===== config.mk =====
export PLATFORM = ihp-sg13g2
export DESIGN_NAME = hazard_scoreboard
export DESIGN_NICKNAME = d
export VERILOG_FILES = /design/src/rtl/hazard_scoreboard.sv
export SDC_FILE = /design/constraint.sdc
export NUM_CORES = 1
export LEC_CHECK = 0
export BUFFER_PORTS_ARGS = -buffer_cell sg13g2_buf_2
export CAP_MARGIN = 10
export CORE_UTILIZATION = 51
export DETAILED_ROUTE_END_ITERATION = 12
export HOLD_SLACK_MARGIN = 0.08
export PLACE_DENSITY = 0.77
export SLEW_MARGIN = 20
export SYNTH_ARGS = -nofsm -noshare
export SYNTH_HDL_FRONTEND = slang
export SYNTH_SLANG_ARGS = --single-unit

===== constraint.sdc =====
create_clock -name clk -period 1.57 [get_ports clk]
set_clock_uncertainty 0.05 [all_clocks]
set_input_delay 0.2355 -clock clk [delete_from_list [all_inputs] [get_ports clk]]
set_output_delay 0.2355 -clock clk [all_outputs]
set_load 0.01 [all_outputs]

===== src/rtl/hazard_scoreboard.sv =====
// Pipeline hazard unit: load-use detection, multi-cycle divider scoreboard,
// branch flush priority and a saturating stall-cycle counter.
module hazard_scoreboard #(
  parameter int DIV_LAT = 8
) (
  input  logic        clk,
  input  logic        rst,
  input  logic [4:0]  rs1,
  input  logic [4:0]  rs2,
  input  logic        use_rs1,
  input  logic        use_rs2,
  input  logic [4:0]  ID_rd,
  input  logic        ID_RegW,
  input  logic        ID_div,
  input  logic [4:0]  ID_EX_rd,
  input  logic        ID_EX_MemR,
  input  logic        br_taken,
  output logic        PC_write,
  output logic        IF_ID_write,
  output logic        IF_ID_flush,
  output logic        ID_EX_flush,
  output logic        div_busy,
  output logic        div_done,
  output logic [4:0]  div_rd_q,
  output logic [31:0] stall_cnt
);

  typedef enum logic [1:0] {IDLE = 2'd0, BUSY = 2'd1, DONE = 2'd2} state_t;

  state_t      state_r, state_s;
  logic [5:0]  cnt_r, cnt_s;
  logic [4:0]  rd_s;
  logic        load_use_s, div_hz_s, stall_s, issue_s;

  // Hazard detection; x0 is excluded so it never matches anything.
  always_comb begin
    load_use_s = ID_EX_MemR && (ID_EX_rd != 5'd0) &&
                 ((use_rs1 && (ID_EX_rd == rs1)) || (use_rs2 && (ID_EX_rd == rs2)));
    div_hz_s   = 1'b0;
    if (state_r != IDLE) begin
      div_hz_s = ((div_rd_q != 5'd0) &&
                  ((use_rs1 && (rs1 == div_rd_q)) ||
                   (use_rs2 && (rs2 == div_rd_q)) ||
                   (ID_RegW && (ID_rd == div_rd_q)))) || ID_div;
    end else begin
      div_hz_s = 1'b0;
    end
    // A taken branch flushes the dependent instruction, so it never stalls.
    stall_s = !br_taken && (load_use_s || div_hz_s);
    issue_s = ID_div && !stall_s && !br_taken;
  end

  // Divider FSM next-state, countdown and destination capture.
  always_comb begin
    state_s = state_r;
    cnt_s   = cnt_r;
    rd_s    = div_rd_q;
    case (state_r)
      IDLE: begin
        if (issue_s) begin
          state_s = BUSY;
          cnt_s   = 6'(DIV_LAT - 1);
          rd_s    = ID_RegW ? ID_rd : 5'd0;
        end else begin
          state_s = IDLE;
        end
      end
      BUSY: begin
        if (cnt_r <= 6'd1) begin
          state_s = DONE;
        end else begin
          cnt_s = cnt_r - 6'd1;
        end
      end
      DONE: begin
        if (issue_s) begin
          state_s = BUSY;
          cnt_s   = 6'(DIV_LAT - 1);
          rd_s    = ID_RegW ? ID_rd : 5'd0;
        end else begin
          state_s = IDLE;
        end
      end
      default: begin
        state_s = IDLE;
        cnt_s   = 6'd0;
      end
    endcase
  end

  // State, counter and destination registers.
  always_ff @(posedge clk or posedge rst) begin
    if (rst) begin
      state_r  <= IDLE;
      cnt_r    <= 6'd0;
      div_rd_q <= 5'd0;
    end else begin
      state_r  <= state_s;
      cnt_r    <= cnt_s;
      div_rd_q <= rd_s;
    end
  end

  // Saturating count of stalled cycles.
  always_ff @(posedge clk or posedge rst) begin
    if (rst) begin
      stall_cnt <= 32'd0;
    end else if (stall_s && (stall_cnt != 32'hFFFF_FFFF)) begin
      stall_cnt <= stall_cnt + 32'd1;
    end else begin
      stall_cnt <= stall_cnt;
    end
  end

  assign PC_write    = !stall_s;
  assign IF_ID_write = !stall_s;
  assign IF_ID_flush = br_taken;
  assign ID_EX_flush = br_taken || stall_s;
  assign div_busy    = (state_r != IDLE);
  assign div_done    = (state_r == DONE);

endmodule


===== ihp-sg13g2_excerpts/config.mk =====
# From ihp-sg13g2/config.mk (excerpt)
# The design's config.mk overrides what is set with ?=.
export DONT_USE_CELLS += \
sg13g2_lgcp_1 \
sg13g2_sighold \
sg13g2_slgcp_1 \
sg13g2_dfrbp_2
export CORE_MARGIN ?= 17.5
export PLACE_DENSITY ?= 0.65
export MIN_ROUTING_LAYER    ?= Metal2
export MAX_ROUTING_LAYER    ?= Metal5

===== ihp-sg13g2_excerpts/tech.lef =====
# From ihp-sg13g2/lef/sg13g2_tech.lef (excerpt)
LAYER Metal2
  TYPE ROUTING ;
  DIRECTION VERTICAL ;
  PITCH 0.48 ;
  WIDTH 0.20 ;
END Metal2
LAYER Metal3
  TYPE ROUTING ;
  DIRECTION HORIZONTAL ;
  PITCH 0.42 ;
  WIDTH 0.20 ;
END Metal3
LAYER Metal4
  TYPE ROUTING ;
  DIRECTION VERTICAL ;
  PITCH 0.48 ;
  WIDTH 0.20 ;
END Metal4
LAYER Metal5
  TYPE ROUTING ;
  DIRECTION HORIZONTAL ;
  PITCH 0.42 ;
  WIDTH 0.20 ;
END Metal5
# From ihp-sg13g2/lef/sg13g2_stdcell.lef (excerpt)
SITE CoreSite
  CLASS CORE ;
  SIZE 0.48 BY 3.78 ;
END CoreSite

===== ihp-sg13g2_excerpts/setRC.tcl =====
# From ihp-sg13g2/setRC.tcl (excerpt)
# Resistance in kohm and capacitance in pF, per um of wire. Final timing uses extracted values instead.
set_layer_rc -layer Metal2 -resistance 2.53519E-03 -capacitance 1.69121E-04
set_layer_rc -layer Metal3 -resistance 1.54329E-03 -capacitance 1.82832E-04
set_layer_rc -layer Metal4 -resistance 6.31424E-04 -capacitance 1.66454E-04
set_layer_rc -layer Metal5 -resistance 6.84051E-04 -capacitance 8.57431E-05
set_wire_rc -signal -resistance 2.07259E-03 -capacitance 1.73072E-04
set_wire_rc -clock -resistance 2.48603E-03 -capacitance 1.44812E-04

===== ihp-sg13g2_excerpts/cells.lib =====
/* Excerpt of the cell library that the flow read, with its values unchanged. Cells: for some kinds
   of gate, the type with the most instances after synthesis of the first run. Some cells of the
   worst setup path after layout of the first run are included. Some of that path's arcs have their
   delay table, with only the index points near the path's slews and loads. Where several tables fit
   an arc's edges, the slowest sets its delay; tables that set no delay on this path are left out.
   Other cells, attributes and tables are omitted. */
/* ihp-sg13g2/lib/sg13g2_stdcell_typ_1p20V_25C.lib */
library (sg13g2_stdcell_typ_1p20V_25C) {
  delay_model : table_lookup;
  capacitive_load_unit (1,pf);
  leakage_power_unit : "1pW";
  time_unit : "1ns";
  voltage_unit : "1V";
  input_threshold_pct_fall : 50;
  input_threshold_pct_rise : 50;
  nom_temperature : 25;
  nom_voltage : 1.2;
  output_threshold_pct_fall : 50;
  output_threshold_pct_rise : 50;
  slew_lower_threshold_pct_fall : 20;
  slew_lower_threshold_pct_rise : 20;
  slew_upper_threshold_pct_fall : 80;
  slew_upper_threshold_pct_rise : 80;
  operating_conditions (sg13g2_stdcell_typ_1p20V_25C) {
    process : 1;
    temperature : 25;
    voltage : 1.2;
  }
  lu_table_template (TIMING_DELAY_7x7ds1) {
    variable_1 : input_net_transition;
    variable_2 : total_output_net_capacitance;
  }
  cell (sg13g2_a221oi_1) {
    area : 14.5152;
    pin (Y) {
      direction : "output";
      function : "!((A1*A2)+(B1*B2)+C1)";
      timing () {
        related_pin : "B1";
        timing_sense : negative_unate;
        timing_type : combinational;
        when : "(A1 * !A2 * B2 * !C1)";
        cell_rise (TIMING_DELAY_7x7ds1) {
          index_1 ("0.0186, 0.0966");
          index_2 ("0.001, 0.0234");
          values ( \
            "0.0954356, 0.296232", \
            "0.122105, 0.32595" \
          );
        }
      }
    }
    pin (A1) {
      direction : "input";
      capacitance : 0.00296655;
    }
    pin (A2) {
      direction : "input";
      capacitance : 0.00300247;
    }
    pin (B1) {
      direction : "input";
      capacitance : 0.00292453;
    }
    pin (B2) {
      direction : "input";
      capacitance : 0.00302059;
    }
    pin (C1) {
      direction : "input";
      capacitance : 0.0028559;
    }
  }
  cell (sg13g2_and2_1) {
    area : 9.072;
    cell_leakage_power : 137.61;
    pin (X) {
      direction : "output";
      function : "(A*B)";
    }
    pin (A) {
      direction : "input";
      capacitance : 0.00254256;
    }
    pin (B) {
      direction : "input";
      capacitance : 0.00253612;
    }
  }
  cell (sg13g2_buf_1) {
    area : 7.2576;
    pin (X) {
      direction : "output";
      function : "A";
      timing () {
        related_pin : "A";
        timing_sense : positive_unate;
        timing_type : combinational;
        cell_fall (TIMING_DELAY_7x7ds1) {
          index_1 ("0.0186, 0.0966, 0.174");
          index_2 ("0.001, 0.0234");
          values ( \
            "0.0526983, 0.107891", \
            "0.0854813, 0.142136", \
            "0.105421, 0.163464" \
          );
        }
      }
    }
    pin (A) {
      direction : "input";
      capacitance : 0.00226339;
    }
  }
  cell (sg13g2_dfrbpq_1) {
    area : 48.9888;
    cell_leakage_power : 510.516;
    pin (Q) {
      direction : "output";
      function : "IQ";
    }
    pin (CLK) {
      direction : "input";
      capacitance : 0.00276968;
    }
    pin (D) {
      direction : "input";
      capacitance : 0.00141962;
    }
    pin (RESET_B) {
      direction : "input";
      capacitance : 0.00508666;
    }
    ff (IQ,IQN) {
      clear : "RESET_B'";
      clocked_on : "CLK";
      next_state : "D";
    }
  }
  cell (sg13g2_dfrbpq_2) {
    area : 50.8032;
    pin (Q) {
      direction : "output";
      function : "IQ";
      timing () {
        related_pin : "CLK";
        timing_sense : non_unate;
        timing_type : rising_edge;
        cell_fall (TIMING_DELAY_7x7ds1) {
          index_1 ("0.0186, 0.0966");
          index_2 ("0.001, 0.0468, 0.078");
          values ( \
            "0.166796, 0.229169, 0.264228", \
            "0.204373, 0.266674, 0.301771" \
          );
        }
      }
    }
    pin (CLK) {
      direction : "input";
      capacitance : 0.00277906;
    }
    pin (D) {
      direction : "input";
      capacitance : 0.00142328;
    }
    pin (RESET_B) {
      direction : "input";
      capacitance : 0.00513072;
    }
    ff (IQ,IQN) {
      clear : "RESET_B'";
      clocked_on : "CLK";
      next_state : "D";
    }
  }
  cell (sg13g2_nor2_1) {
    area : 7.2576;
    cell_leakage_power : 82.9235;
    pin (Y) {
      direction : "output";
      function : "!(A+B)";
    }
    pin (A) {
      direction : "input";
      capacitance : 0.00304068;
    }
    pin (B) {
      direction : "input";
      capacitance : 0.00291906;
    }
  }
  cell (sg13g2_nor4_2) {
    area : 21.7728;
    pin (Y) {
      direction : "output";
      function : "!(A+B+C+D)";
      timing () {
        related_pin : "A";
        timing_sense : negative_unate;
        timing_type : combinational;
        cell_rise (TIMING_DELAY_7x7ds1) {
          index_1 ("0.0186, 0.0966");
          index_2 ("0.001, 0.0468");
          values ( \
            "0.111204, 0.386114", \
            "0.13666, 0.41212" \
          );
        }
      }
    }
    pin (A) {
      direction : "input";
      capacitance : 0.00575888;
    }
    pin (B) {
      direction : "input";
      capacitance : 0.00571716;
    }
    pin (C) {
      direction : "input";
      capacitance : 0.00567206;
    }
    pin (D) {
      direction : "input";
      capacitance : 0.00553397;
    }
  }
  cell (sg13g2_o21ai_1) {
    area : 9.072;
    cell_leakage_power : 126.64;
    pin (Y) {
      direction : "output";
      function : "!((A1+A2)*B1)";
    }
    pin (A1) {
      direction : "input";
      capacitance : 0.00337155;
    }
    pin (A2) {
      direction : "input";
      capacitance : 0.0033406;
    }
    pin (B1) {
      direction : "input";
      capacitance : 0.00320963;
    }
  }
  cell (sg13g2_xnor2_1) {
    area : 14.5152;
    cell_leakage_power : 194.767;
    pin (Y) {
      direction : "output";
      function : "!(A^B)";
    }
    pin (A) {
      direction : "input";
      capacitance : 0.00562179;
    }
    pin (B) {
      direction : "input";
      capacitance : 0.00508831;
    }
  }
}

Use of the excerpt's cells after synthesis of the first run
{"lib_cell": "dfrbpq_1", "n": 45, "total_area_um2": 2204.5}
{"lib_cell": "o21ai_1", "n": 39, "total_area_um2": 353.8}
{"lib_cell": "xnor2_1", "n": 33, "total_area_um2": 479.0}
{"lib_cell": "and2_1", "n": 19, "total_area_um2": 172.4}
{"lib_cell": "nor2_1", "n": 16, "total_area_um2": 116.1}
{"lib_cell": "a221oi_1", "n": 5, "total_area_um2": 72.6}
{"lib_cell": "nor4_2", "n": 3, "total_area_um2": 65.3}
{"lib_cell": "buf_1", "n": 3, "total_area_um2": 21.8}
{"lib_cell": "other types (21)", "n": 114, "total_area_um2": 1260.9}
{"lib_cell": "all cells", "n": 277, "total_area_um2": 4746.4}

Cell delays on the worst setup path of the routed design of the first run
Loads are pin plus wire capacitance. Wire resistance can move a delay away from a plain table lookup.
{"block": "layout_launch", "path_kind": "register to register", "launch_clock_arrival_ns": 0.2272}
{"lib_cell": "dfrbpq_2", "arc": "CLK to Q", "edge_in_out": "rise to fall", "input_wire_delay_ns": 0.0000, "input_slew_ns": 0.0471, "load_cap_pF": 0.0207, "cell_delay_ns": 0.2073, "t_out_ns": 0.4345}
{"lib_cell": "buf_8", "arc": "A to X", "edge_in_out": "fall to fall", "input_wire_delay_ns": 0.0002, "input_slew_ns": 0.0444, "load_cap_pF": 0.0212, "cell_delay_ns": 0.0824, "t_out_ns": 0.5170}
{"lib_cell": "xor2_1", "arc": "A to X", "edge_in_out": "fall to fall", "input_wire_delay_ns": 0.0003, "input_slew_ns": 0.0240, "load_cap_pF": 0.0070, "cell_delay_ns": 0.1061, "t_out_ns": 0.6235}
{"lib_cell": "nor4_2", "arc": "A to Y", "edge_in_out": "fall to rise", "input_wire_delay_ns": 0.0000, "input_slew_ns": 0.0604, "load_cap_pF": 0.0077, "cell_delay_ns": 0.1649, "t_out_ns": 0.7885}
{"lib_cell": "a22oi_1", "arc": "A2 to Y", "edge_in_out": "rise to fall", "input_wire_delay_ns": 0.0001, "input_slew_ns": 0.1262, "load_cap_pF": 0.0132, "cell_delay_ns": 0.1446, "t_out_ns": 0.9332}
{"lib_cell": "buf_1", "arc": "A to X", "edge_in_out": "fall to fall", "input_wire_delay_ns": 0.0002, "input_slew_ns": 0.1109, "load_cap_pF": 0.0053, "cell_delay_ns": 0.1000, "t_out_ns": 1.0334}
{"lib_cell": "buf_2", "arc": "A to X", "edge_in_out": "fall to fall", "input_wire_delay_ns": 0.0001, "input_slew_ns": 0.0288, "load_cap_pF": 0.0089, "cell_delay_ns": 0.0763, "t_out_ns": 1.1098}
{"lib_cell": "a221oi_1", "arc": "B1 to Y", "edge_in_out": "fall to rise", "input_wire_delay_ns": 0.0001, "input_slew_ns": 0.0266, "load_cap_pF": 0.0058, "cell_delay_ns": 0.1409, "t_out_ns": 1.2508}
{"lib_cell": "buf_4", "arc": "A to X", "edge_in_out": "rise to rise", "input_wire_delay_ns": 0.0001, "input_slew_ns": 0.1400, "load_cap_pF": 0.0384, "cell_delay_ns": 0.1603, "t_out_ns": 1.4112}
{"lib_cell": "buf_1", "arc": "A to X", "edge_in_out": "rise to rise", "input_wire_delay_ns": 0.0004, "input_slew_ns": 0.0569, "load_cap_pF": 0.0067, "cell_delay_ns": 0.0827, "t_out_ns": 1.4943}
{"lib_cell": "o21ai_1", "arc": "A2 to Y", "edge_in_out": "rise to fall", "input_wire_delay_ns": 0.0001, "input_slew_ns": 0.0373, "load_cap_pF": 0.0102, "cell_delay_ns": 0.0850, "t_out_ns": 1.5794}
{"lib_cell": "xnor2_1", "arc": "B to Y", "edge_in_out": "fall to fall", "input_wire_delay_ns": 0.0002, "input_slew_ns": 0.0853, "load_cap_pF": 0.0024, "cell_delay_ns": 0.1050, "t_out_ns": 1.6845}
{"block": "layout_path_end", "arrival_ns": 1.6845, "required_ns": 1.6277, "path_slack_ns": -0.0569}

==> results of run 1 <==
==> final cells by class <==
type | count | share of cell area
clock buffer | 9 | 0.0214
clock inverter | 3 | 0.00268
inverter | 15 | 0.0134
multi-input combinational | 210 | 0.403
sequential | 45 | 0.363
timing repair buffer | 133 | 0.197
==> worst min path at each step <==
| stage | start | end | slack, ps |
|---|---|---|---|
| 4_1_cts | ID_rd[3] | div_rd_q[3] | 210 |
| 6_report | ID_rd[4] | div_rd_q[4] | 220 |
| 5_1_grt | ID_rd[4] | div_rd_q[4] | 200 |
| 3_3_place_gp | stall_cnt[28] | stall_cnt[28] | 230 |
| 2_1_floorplan | stall_cnt[26] | stall_cnt[26] | 240 |
| 3_5_place_dp | stall_cnt[21] | stall_cnt[21] | 240 |
==> worst max-delay path: stages, from the launching register on <==
cell and delay, ps:
dfrbpq_2 210, buf_8 80, xor2_1 110, nor4_2 160, a22oi_1 140, buf_1 100, buf_2 80, a221oi_1 140
buf_4 160, buf_1 80, o21ai_1 80, xnor2_1 100
==> report_power, final <==
part / switching, mW / internal [mW]
logic: 0.465 / 0.513
registers: 0.139 / 1.85
clock network: 0.243 / 0.216
==> metal layers <==
metal	vias to the layer above	global-route usage
Metal1	1269	-
Metal2	1055	0.197
Metal3	34	0.116
Metal4	0	0
Metal5	-	0
==> cells in the final DEF (no fill, tap or decap), types with 3 or more instances in the layout <==
master / instances
and2_1: 19
buf_4: 10
dfrbpq_1: 40
and3_1: 3
xor2_1: 22
or2_1: 8
buf_8: 5
nand3_1: 3
nor3_1: 10
buf_1: 47
nor2_2: 4
a221oi_1: 5
dfrbpq_2: 5
and4_1: 6
nor2b_1: 3
inv_1: 18
xnor2_1: 33
mux2_1: 6
nor2_1: 14
nand2_1: 9
o21ai_1: 39
nor4_2: 9
nand4_1: 3
a22oi_1: 3
buf_2: 80
==> kinds of logic (layout without fill, tap and decap cells) <==
kind of cell / after synthesis / count (layout) / synth area share
flip-flops: 45 / 45 / 0.464
AO/OA/AOI/OAI: 52 / 52 / 0.107
buffers and inverters: 22 / 160 / 0.0356
multiplexers: 6 / 6 / 0.0229
AND/OR/NAND/NOR: 97 / 97 / 0.202
XOR/XNOR: 55 / 55 / 0.168
==> timing repair <==
action                                  4_1_cts  5_1_grt
setup buffers                                 8        6
gates resized for setup                      13        8
pin swaps                                    11       33
endpoints found under the hold margin         0        0
endpoints found under the setup margin       15       35
==> flip-flops by register name (all words and copies together) (netlist names) <==
register	flops
stall_cnt	32
cnt_r	6
state_r	2
div_rd_q	5
==> metrics by stage <==
stage	utilization	worst slack (ps)	std cells
after floorplan	-	101	277
after global placement	0.631	-13.1	390
after detailed placement	0.631	-21.6	390
after CTS	0.662	-41.5	409
after global routing	0.672	-148	415
final	0.672	-56.9	415
==> out/metrics.cfg, run 1 <==
[worst_setup_path]
worstSetupPathType=reg2reg
crit_end=stall_cnt[18]
r2r_slack_ps=-60
crit_required_ps=1630
r2r_start=div_rd_q[1]
cp-end-kind=flop
crit_path_start=div_rd_q[1]
worstRegToRegCells=11
arrival_ps=1680
reg2reg_to=stall_cnt[18]
start_kind=flop
path_max_fanout=6

[die]
die_h_um=131
num_io_pins=71
die_x_um=131
dieArea_um2=17300
initial_utilization=0.523
tap_cells=0
row_count=25
core-area_um2=9070

[routing]
first_pass_iters=4
wl_per_cell_um=22.9
via_per_inst=5.68
antenna_left=0
wl_mm=9.49
dr_wl_metal4_um=116
dr_total_vias=2358
drc_errors=0
top_layer_used=Metal4
metal2_length_mm=5.28
drt_iter0_drc=149
wl_metal3_mm=4.09

[grt]
antenna_found_initial=0
grt_max_degree=9
grt_overflow_total=0
grt_pass1_wl_mm=14.7
grt_usage=0.0756
grt_pass1_vias=2357

[yosys]
netlist_area_um2=4750
ys_types=29
syn_area_per_cell_um2=17.1
synth_nets=305
yosys.cell_count.top_type=dfrbpq_1
synthFlopType=dfrbpq_1
synth_area_leaders=dfrbpq_1 46%, xnor2_1 10%, o21ai_1 7.5%, xor2_1 6.7%, and2_1 3.6%
netlist_top_cells_count=45 x dfrbpq_1, 39 x o21ai_1, 33 x xnor2_1, 22 x xor2_1, 19 x and2_1
yosysTopAreaCell=dfrbpq_1
synth_top_area_frac=0.464
ys_ff_latch=45
ys_seq_area_frac=0.464
ys_warn_count=1
synthesis.instances=277

[placed_design]
io_buffer_count=70
placed_area_um2=5730
place_hpwl_mm=7.58
routabilityCongestion=0.587

[layout]
drive_above_1_share=0.280
stdcell_area_um2=6100
nets=442
seqCellArea_um2=2210
multi_input_area_um2=2460
insertedDiodeCount=0
synthToLayoutAreaGrowth_pct=28.5
fill_cells=449

[sta]
drv_fanout=0
finalSetupTns_ps=-742
tightest_slew_ps=247
setup_viol=25
period_needed_ps=1630
finalCritPeriodShare=1.04
holdWs_ps=223
hold_viol_final=0
fmax_mhz=615
rsz0062_at_grt=yes
slew_headroom=0.901
setup_ws_ps=-56.9
slew_violations=0

[power]
powerDensity_nw_per_um2=562
finalPower_mw=3.43
p_leak_nw=222
ir_worst_vdd_mv=6.05

[clocking]
cts_hold_buf=0
cts_tree=done
numCtsBuffers=9
cts-root-buf=buf_4
clk_pin_slew_ps=50
insertion_delay_ps=230
clk_path_buf_depth=2
clock_sinks=45
htreeDepth=3

[worst_hold_path]
hp-class=in2reg
min_delay_path_depth=3

[outcome]
status=finished, violations left
violations=setup timing

[run]
maxCapViolCount=0

Note: power is estimated with default switching activity, not from simulation.
==> run 2, diff against run 1 <==
SKIP_CTS_REPAIR_TIMING = 1   (was default)
==> run 2 against run 1 <==
Compared with the run above: the flow still finishes with violations (setup timing); routed wire length down 2.1%; first-iteration DRC count decreased by 12%; register-to-register slack better by 70 ps; highest routed layer unchanged.
==> out/metrics.cfg, run 2 (synthesis results as in run 1) <==
[outcome]
status=finished, violations left
violations=setup timing

[worst_setup_path]
path_max_fanout=4  ; -2
cp-end-kind=primary output
crit_required_ps=1280  ; -350 ps
start_kind=flop
arrival_ps=1330  ; -350 ps
worstSetupPathType=reg2out

[clocking]
clk_path_buf_depth=2  ; unchanged
cts_tree=done
insertion_delay_ps=230  ; about the same
clock_sinks=45  ; unchanged
numCtsBuffers=9  ; unchanged
htreeDepth=3  ; unchanged
cts-root-buf=buf_4
clk_pin_slew_ps=50  ; about the same

[sta]
rsz0062_at_grt=yes
setup_viol=2  ; -92%
slew_violations=0  ; unchanged
period_needed_ps=1610  ; -14.5 ps
tightest_slew_ps=237  ; -10.3 ps
setup_ws_ps=-42.4  ; +14.5 ps
finalCritPeriodShare=1.03  ; -0.00923
slew_headroom=0.905  ; +0.00411
fmax_mhz=620  ; +0.90%
hold_viol_final=0  ; unchanged
drv_fanout=0  ; unchanged

[placed_design]
place_hpwl_mm=7.58  ; unchanged
routabilityCongestion=0.587  ; unchanged
io_buffer_count=70  ; unchanged
placed_area_um2=5730  ; unchanged

[power]
p_sw_mw=0.828  ; -2.4%
p_comb_frac=0.276  ; -0.010
ir_worst_vdd_mv=5.93  ; -1.9%
p_seq_frac=0.588  ; +0.008
sw_frac_of_total=0.245  ; -0.00248
pwr-share-clk=0.136  ; +0.002
powerDensity_nw_per_um2=559  ; -0.63%
p_leak_nw=225  ; +1.2%
internal_power_mw=2.55  ; -1.0%

[grt]
grt_max_degree=9  ; unchanged
grt_pass1_wl_mm=14.5  ; -2.0%
grt_usage=0.0741  ; -0.00153
grt_pass1_vias=2312  ; -1.9%
antenna_found_initial=0  ; unchanged
grt_overflow_total=0  ; unchanged

[layout]
regMostFlops=stall_cnt
largest_register_ffs=32  ; unchanged
nets=436  ; -1.4%
drive_above_1_share=0.284  ; +0.00410
layout_common_cells=81 x buf_2, 41 x dfrbpq_1, 40 x buf_1
biggestRegsByFlops=stall_cnt: 32 flops, cnt_r: 6 flops, div_rd_q: 5 flops
synthToLayoutAreaGrowth_pct=27.5
final_common_cell=buf_2
final_util=0.667  ; -0.00500
stdcell_area_um2=6050  ; -0.74%
insertedDiodeCount=0  ; unchanged

[die]
core-area_um2=9070  ; unchanged
initial_utilization=0.523  ; unchanged
row_count=25  ; unchanged
dieArea_um2=17300  ; unchanged
tap_cells=0  ; unchanged
die_h_um=131  ; unchanged
num_io_pins=71  ; unchanged
die_x_um=131  ; unchanged

[routing]
wl_metal3_mm=4.07  ; -0.39%
first_pass_iters=4  ; unchanged
dr_total_vias=2316  ; -1.8%
wl_mm=9.29  ; -2.1%
dr_wl_metal4_um=153  ; +32%
antenna_left=0  ; unchanged
metal2_length_mm=5.06  ; -4.1%
drt_iter0_drc=131  ; -12%
drc_errors=0  ; unchanged
via_per_inst=5.66  ; -0.34%
wl_per_cell_um=22.7  ; -0.66%

[run]
maxCapViolCount=0  ; unchanged

[worst_hold_path]
hp-class=in2reg

-- run 2: metrics by stage --
step                hold WS, ps  power, mW  setup WS [ps]  instances  setup TNS [ps]
floorplan                   244       2.48            101        277               0
global route                195       3.57           -171        409           -2530
finish                      223       3.38          -42.4        409           -83.6
detailed placement          237       2.84          -21.6        390            -163
CTS                         208       3.30           -193        402            -592
global placement            232       2.81          -13.1        390           -13.9
-- run 2: layout make-up --
type | count | area (µm²)
multi-input combinational | 210 | 2450
clock inverter | 3 | 16.3
inverter | 15 | 81.6
clock buffer | 9 | 131
timing repair buffer | 127 | 1160
fill | 454 | 3020
sequential | 45 | 2210
-- run 2: layer usage --
metal,share of wire,vias up,GRT usage
Metal3,0.44,30,0.114
Metal4,0.016,0,0
Metal5,0,-,0
Metal1,-,1255,-
Metal2,0.55,1031,0.192
-- run 2: worst max-delay path: stages, from the launching register on --
cell,delay (ps)
dfrbpq_2,210
nor4_2,140
buf_2,120
a221oi_1,80
a22oi_1,160
a21oi_2,110
o21ai_1,160
buf_2,130
-- run 2: final timing paths --
kind                                    start            end  slack [ps]  depth (start not counted)
min in group asynchronous                 rst   stall_cnt[0]         290                          2
worst min register to register  stall_cnt[28]  stall_cnt[28]         240                          1
worst max-delay path              div_rd_q[4]       PC_write         -40                          7
max in group asynchronous                 rst  stall_cnt[20]         790                          4
worst min-delay path                 ID_rd[4]    div_rd_q[4]         220                          3
worst max register to register    div_rd_q[3]  stall_cnt[23]          10                         10
-- run 2: power groups by stage --
| stage | clock, mW | combinational (mW) | sequential (mW) |
|---|---|---|---|
| floorplan | 0 | 0.453 | 2.02 |
| global placement | 0 | 0.826 | 1.99 |
| detailed placement | 0 | 0.843 | 2.00 |
| CTS | 0.475 | 0.846 | 1.98 |
| global route | 0.529 | 1.03 | 2.01 |
| finish | 0.459 | 0.932 | 1.99 |
==> run 3, diff against run 2 <==
RECOVER_POWER = 100   (was default)
==> run 3 against run 2 <==
Compared with the run above: combinational power about the same; critical path depth unchanged; largest cell class unchanged; the run still ends with setup timing unresolved; via count decreased by 0.13%.
==> out/metrics.cfg, run 3 (synthesis results as in run 1) <==
[worst_setup_path]
path_max_fanout=4  ; unchanged
worstSetupPathType=reg2out
critPathMaxStageDelay_ps=210  ; about the same
cpMostUsedCell=buf_2
start_kind=flop
arrival_ps=1320  ; about the same
cp-end-kind=primary output
crit_family=compound AO/OA/AOI/OAI gates
path_buf_inv=2  ; unchanged
crit_required_ps=1280  ; about the same
slowest_stage=dfrbpq_2
crit_chain=nor4_2 > buf_2 > a221oi_1 > a22oi_1 > a21oi_2 > o21ai_1 > buf_2

[sta]
hold_viol_final=0  ; unchanged
period_needed_ps=1610  ; -3.94 ps
tightest_slew_ps=240  ; +3.24 ps
rsz0062_at_grt=yes
fmax_mhz=622  ; +0.24%
holdWs_ps=225  ; +2.17 ps
setup_ws_ps=-38.4  ; +3.94 ps
slew_violations=0  ; unchanged
drv_fanout=0  ; unchanged
finalCritPeriodShare=1.02  ; -0.00251
slew_headroom=0.904  ; -0.00129
setup_viol=2  ; unchanged
finalSetupTns_ps=-75.6  ; +8.03 ps

[routing]
first_pass_iters=4  ; unchanged
drt_iter0_drc=99  ; -24%
drc_errors=0  ; unchanged
wl_mm=9.28  ; -0.13%
dr_total_vias=2313  ; -0.13%
via_per_inst=5.66  ; -0.13%
antenna_left=0  ; unchanged
wl_per_cell_um=22.7  ; -0.13%

[die]
dieArea_um2=17300  ; unchanged
initial_utilization=0.523  ; unchanged
core-area_um2=9070  ; unchanged
tap_cells=0  ; unchanged
die_h_um=131  ; unchanged
die_x_um=131  ; unchanged
row_count=25  ; unchanged
num_io_pins=71  ; unchanged

[grt]
grt_usage=0.0741  ; unchanged
metal3_usage=0.114  ; unchanged
grt_overflow_total=0  ; unchanged
grt_max_degree=9  ; unchanged
metal2_usage=0.192  ; unchanged
grt_pass1_vias=2312  ; unchanged
antenna_found_initial=0  ; unchanged
use_metal4=0  ; unchanged
top_usage_layer=Metal2
grt_pass1_wl_mm=14.5  ; unchanged

[clocking]
clk_pin_slew_ps=50  ; about the same
cts-root-buf=buf_4
cts_tree=done
htreeDepth=3  ; unchanged
numCtsBuffers=9  ; unchanged
insertion_delay_ps=220  ; about the same
clk_path_buf_depth=2  ; unchanged
clock_sinks=45  ; unchanged

[power]
sw_frac_of_total=0.245  ; about the same
internal_power_mw=2.55  ; -0.12%
p_leak_nw=224  ; -0.48%
p_comb_frac=0.275  ; about the same
p_seq_frac=0.589  ; about the same
p_sw_mw=0.826  ; -0.15%
powerDensity_nw_per_um2=561  ; +0.41%
pwr-share-clk=0.136  ; about the same
finalPower_mw=3.38  ; -0.13%
ir_worst_vdd_mv=5.92  ; -0.16%

[placed_design]
place_hpwl_mm=7.58  ; unchanged
dp_cells=390  ; unchanged
routabilityCongestion=0.587  ; unchanged
io_buffer_count=70  ; unchanged

[outcome]
violations=setup timing
status=finished, violations left

[layout]
layout_common_cells=63 x buf_2, 58 x buf_1, 41 x dfrbpq_1
drive_above_1_share=0.240  ; -0.0440
regMostFlops=stall_cnt
nets=436  ; unchanged
largest_register_ffs=32  ; unchanged
instances_no_fill=409  ; unchanged
biggestRegsByFlops=stall_cnt: 32 flops, cnt_r: 6 flops, div_rd_q: 5 flops
final_common_cell=buf_2
synthToLayoutAreaGrowth_pct=26.8
insertedDiodeCount=0  ; unchanged

[worst_hold_path]
hp-class=in2reg

[run]
maxCapViolCount=0  ; unchanged

run 3: cell count changes in the layout (fill, tap and decap cells not counted):
cell / change
buf_1: +18
buf_2: -18
run 3: worst min-delay path, cell delays in order:
cell and delay (ps):
buf_2 60, and2_1 70, mux2_1 100
run 3: final timing paths:
path,start,to,slack (ps),cells past startpoint
worst max register to register,div_rd_q[3],stall_cnt[24],10,10
min in group asynchronous,rst,stall_cnt[1],290,2
max in group asynchronous,rst,stall_cnt[31],640,4
worst min register to register,stall_cnt[22],stall_cnt[22],240,1
worst max-delay path,div_rd_q[4],PC_write,-40,7
worst min-delay path,ID_rd[4],div_rd_q[4],220,3
run 3: layout make-up:
cell class | count | area (µm²)
Fill cell | 464 | 3050
Multi-Input combinational cell | 210 | 2450
Sequential cell | 45 | 2210
Timing Repair Buffer | 127 | 1120
Clock buffer | 9 | 131
Inverter | 15 | 81.6
Clock inverter | 3 | 16.3
run 3: through the flow:
step            util  worst slack [ps]  area (µm²)
6_report       0.664             -38.4        6020
5_1_grt        0.664              -171        6020
4_1_cts        0.647              -193        5870
3_5_place_dp   0.631             -21.6        5730
3_3_place_gp   0.631             -13.1        5730
2_1_floorplan      -               101        4750
run 3: power by group through the flow:
| stage | Sequential, mW | Combinational (mW) | Clock [mW] |
|---|---|---|---|
| finish | 1.99 | 0.930 | 0.458 |
| global route | 2.01 | 1.02 | 0.529 |
| CTS | 1.98 | 0.846 | 0.475 |
| detailed placement | 2.00 | 0.843 | 0 |
| global placement | 1.99 | 0.826 | 0 |
| floorplan | 2.02 | 0.453 | 0 |
run 3: layer usage:
layer | share of wire | routed length, µm | vias to the layer above
Metal1 | - | - | 1259
Metal2 | 0.55 | 5090 | 1021
Metal3 | 0.44 | 4050 | 33
Metal4 | 0.015 | 143 | 0
Metal5 | 0 | 0 | -
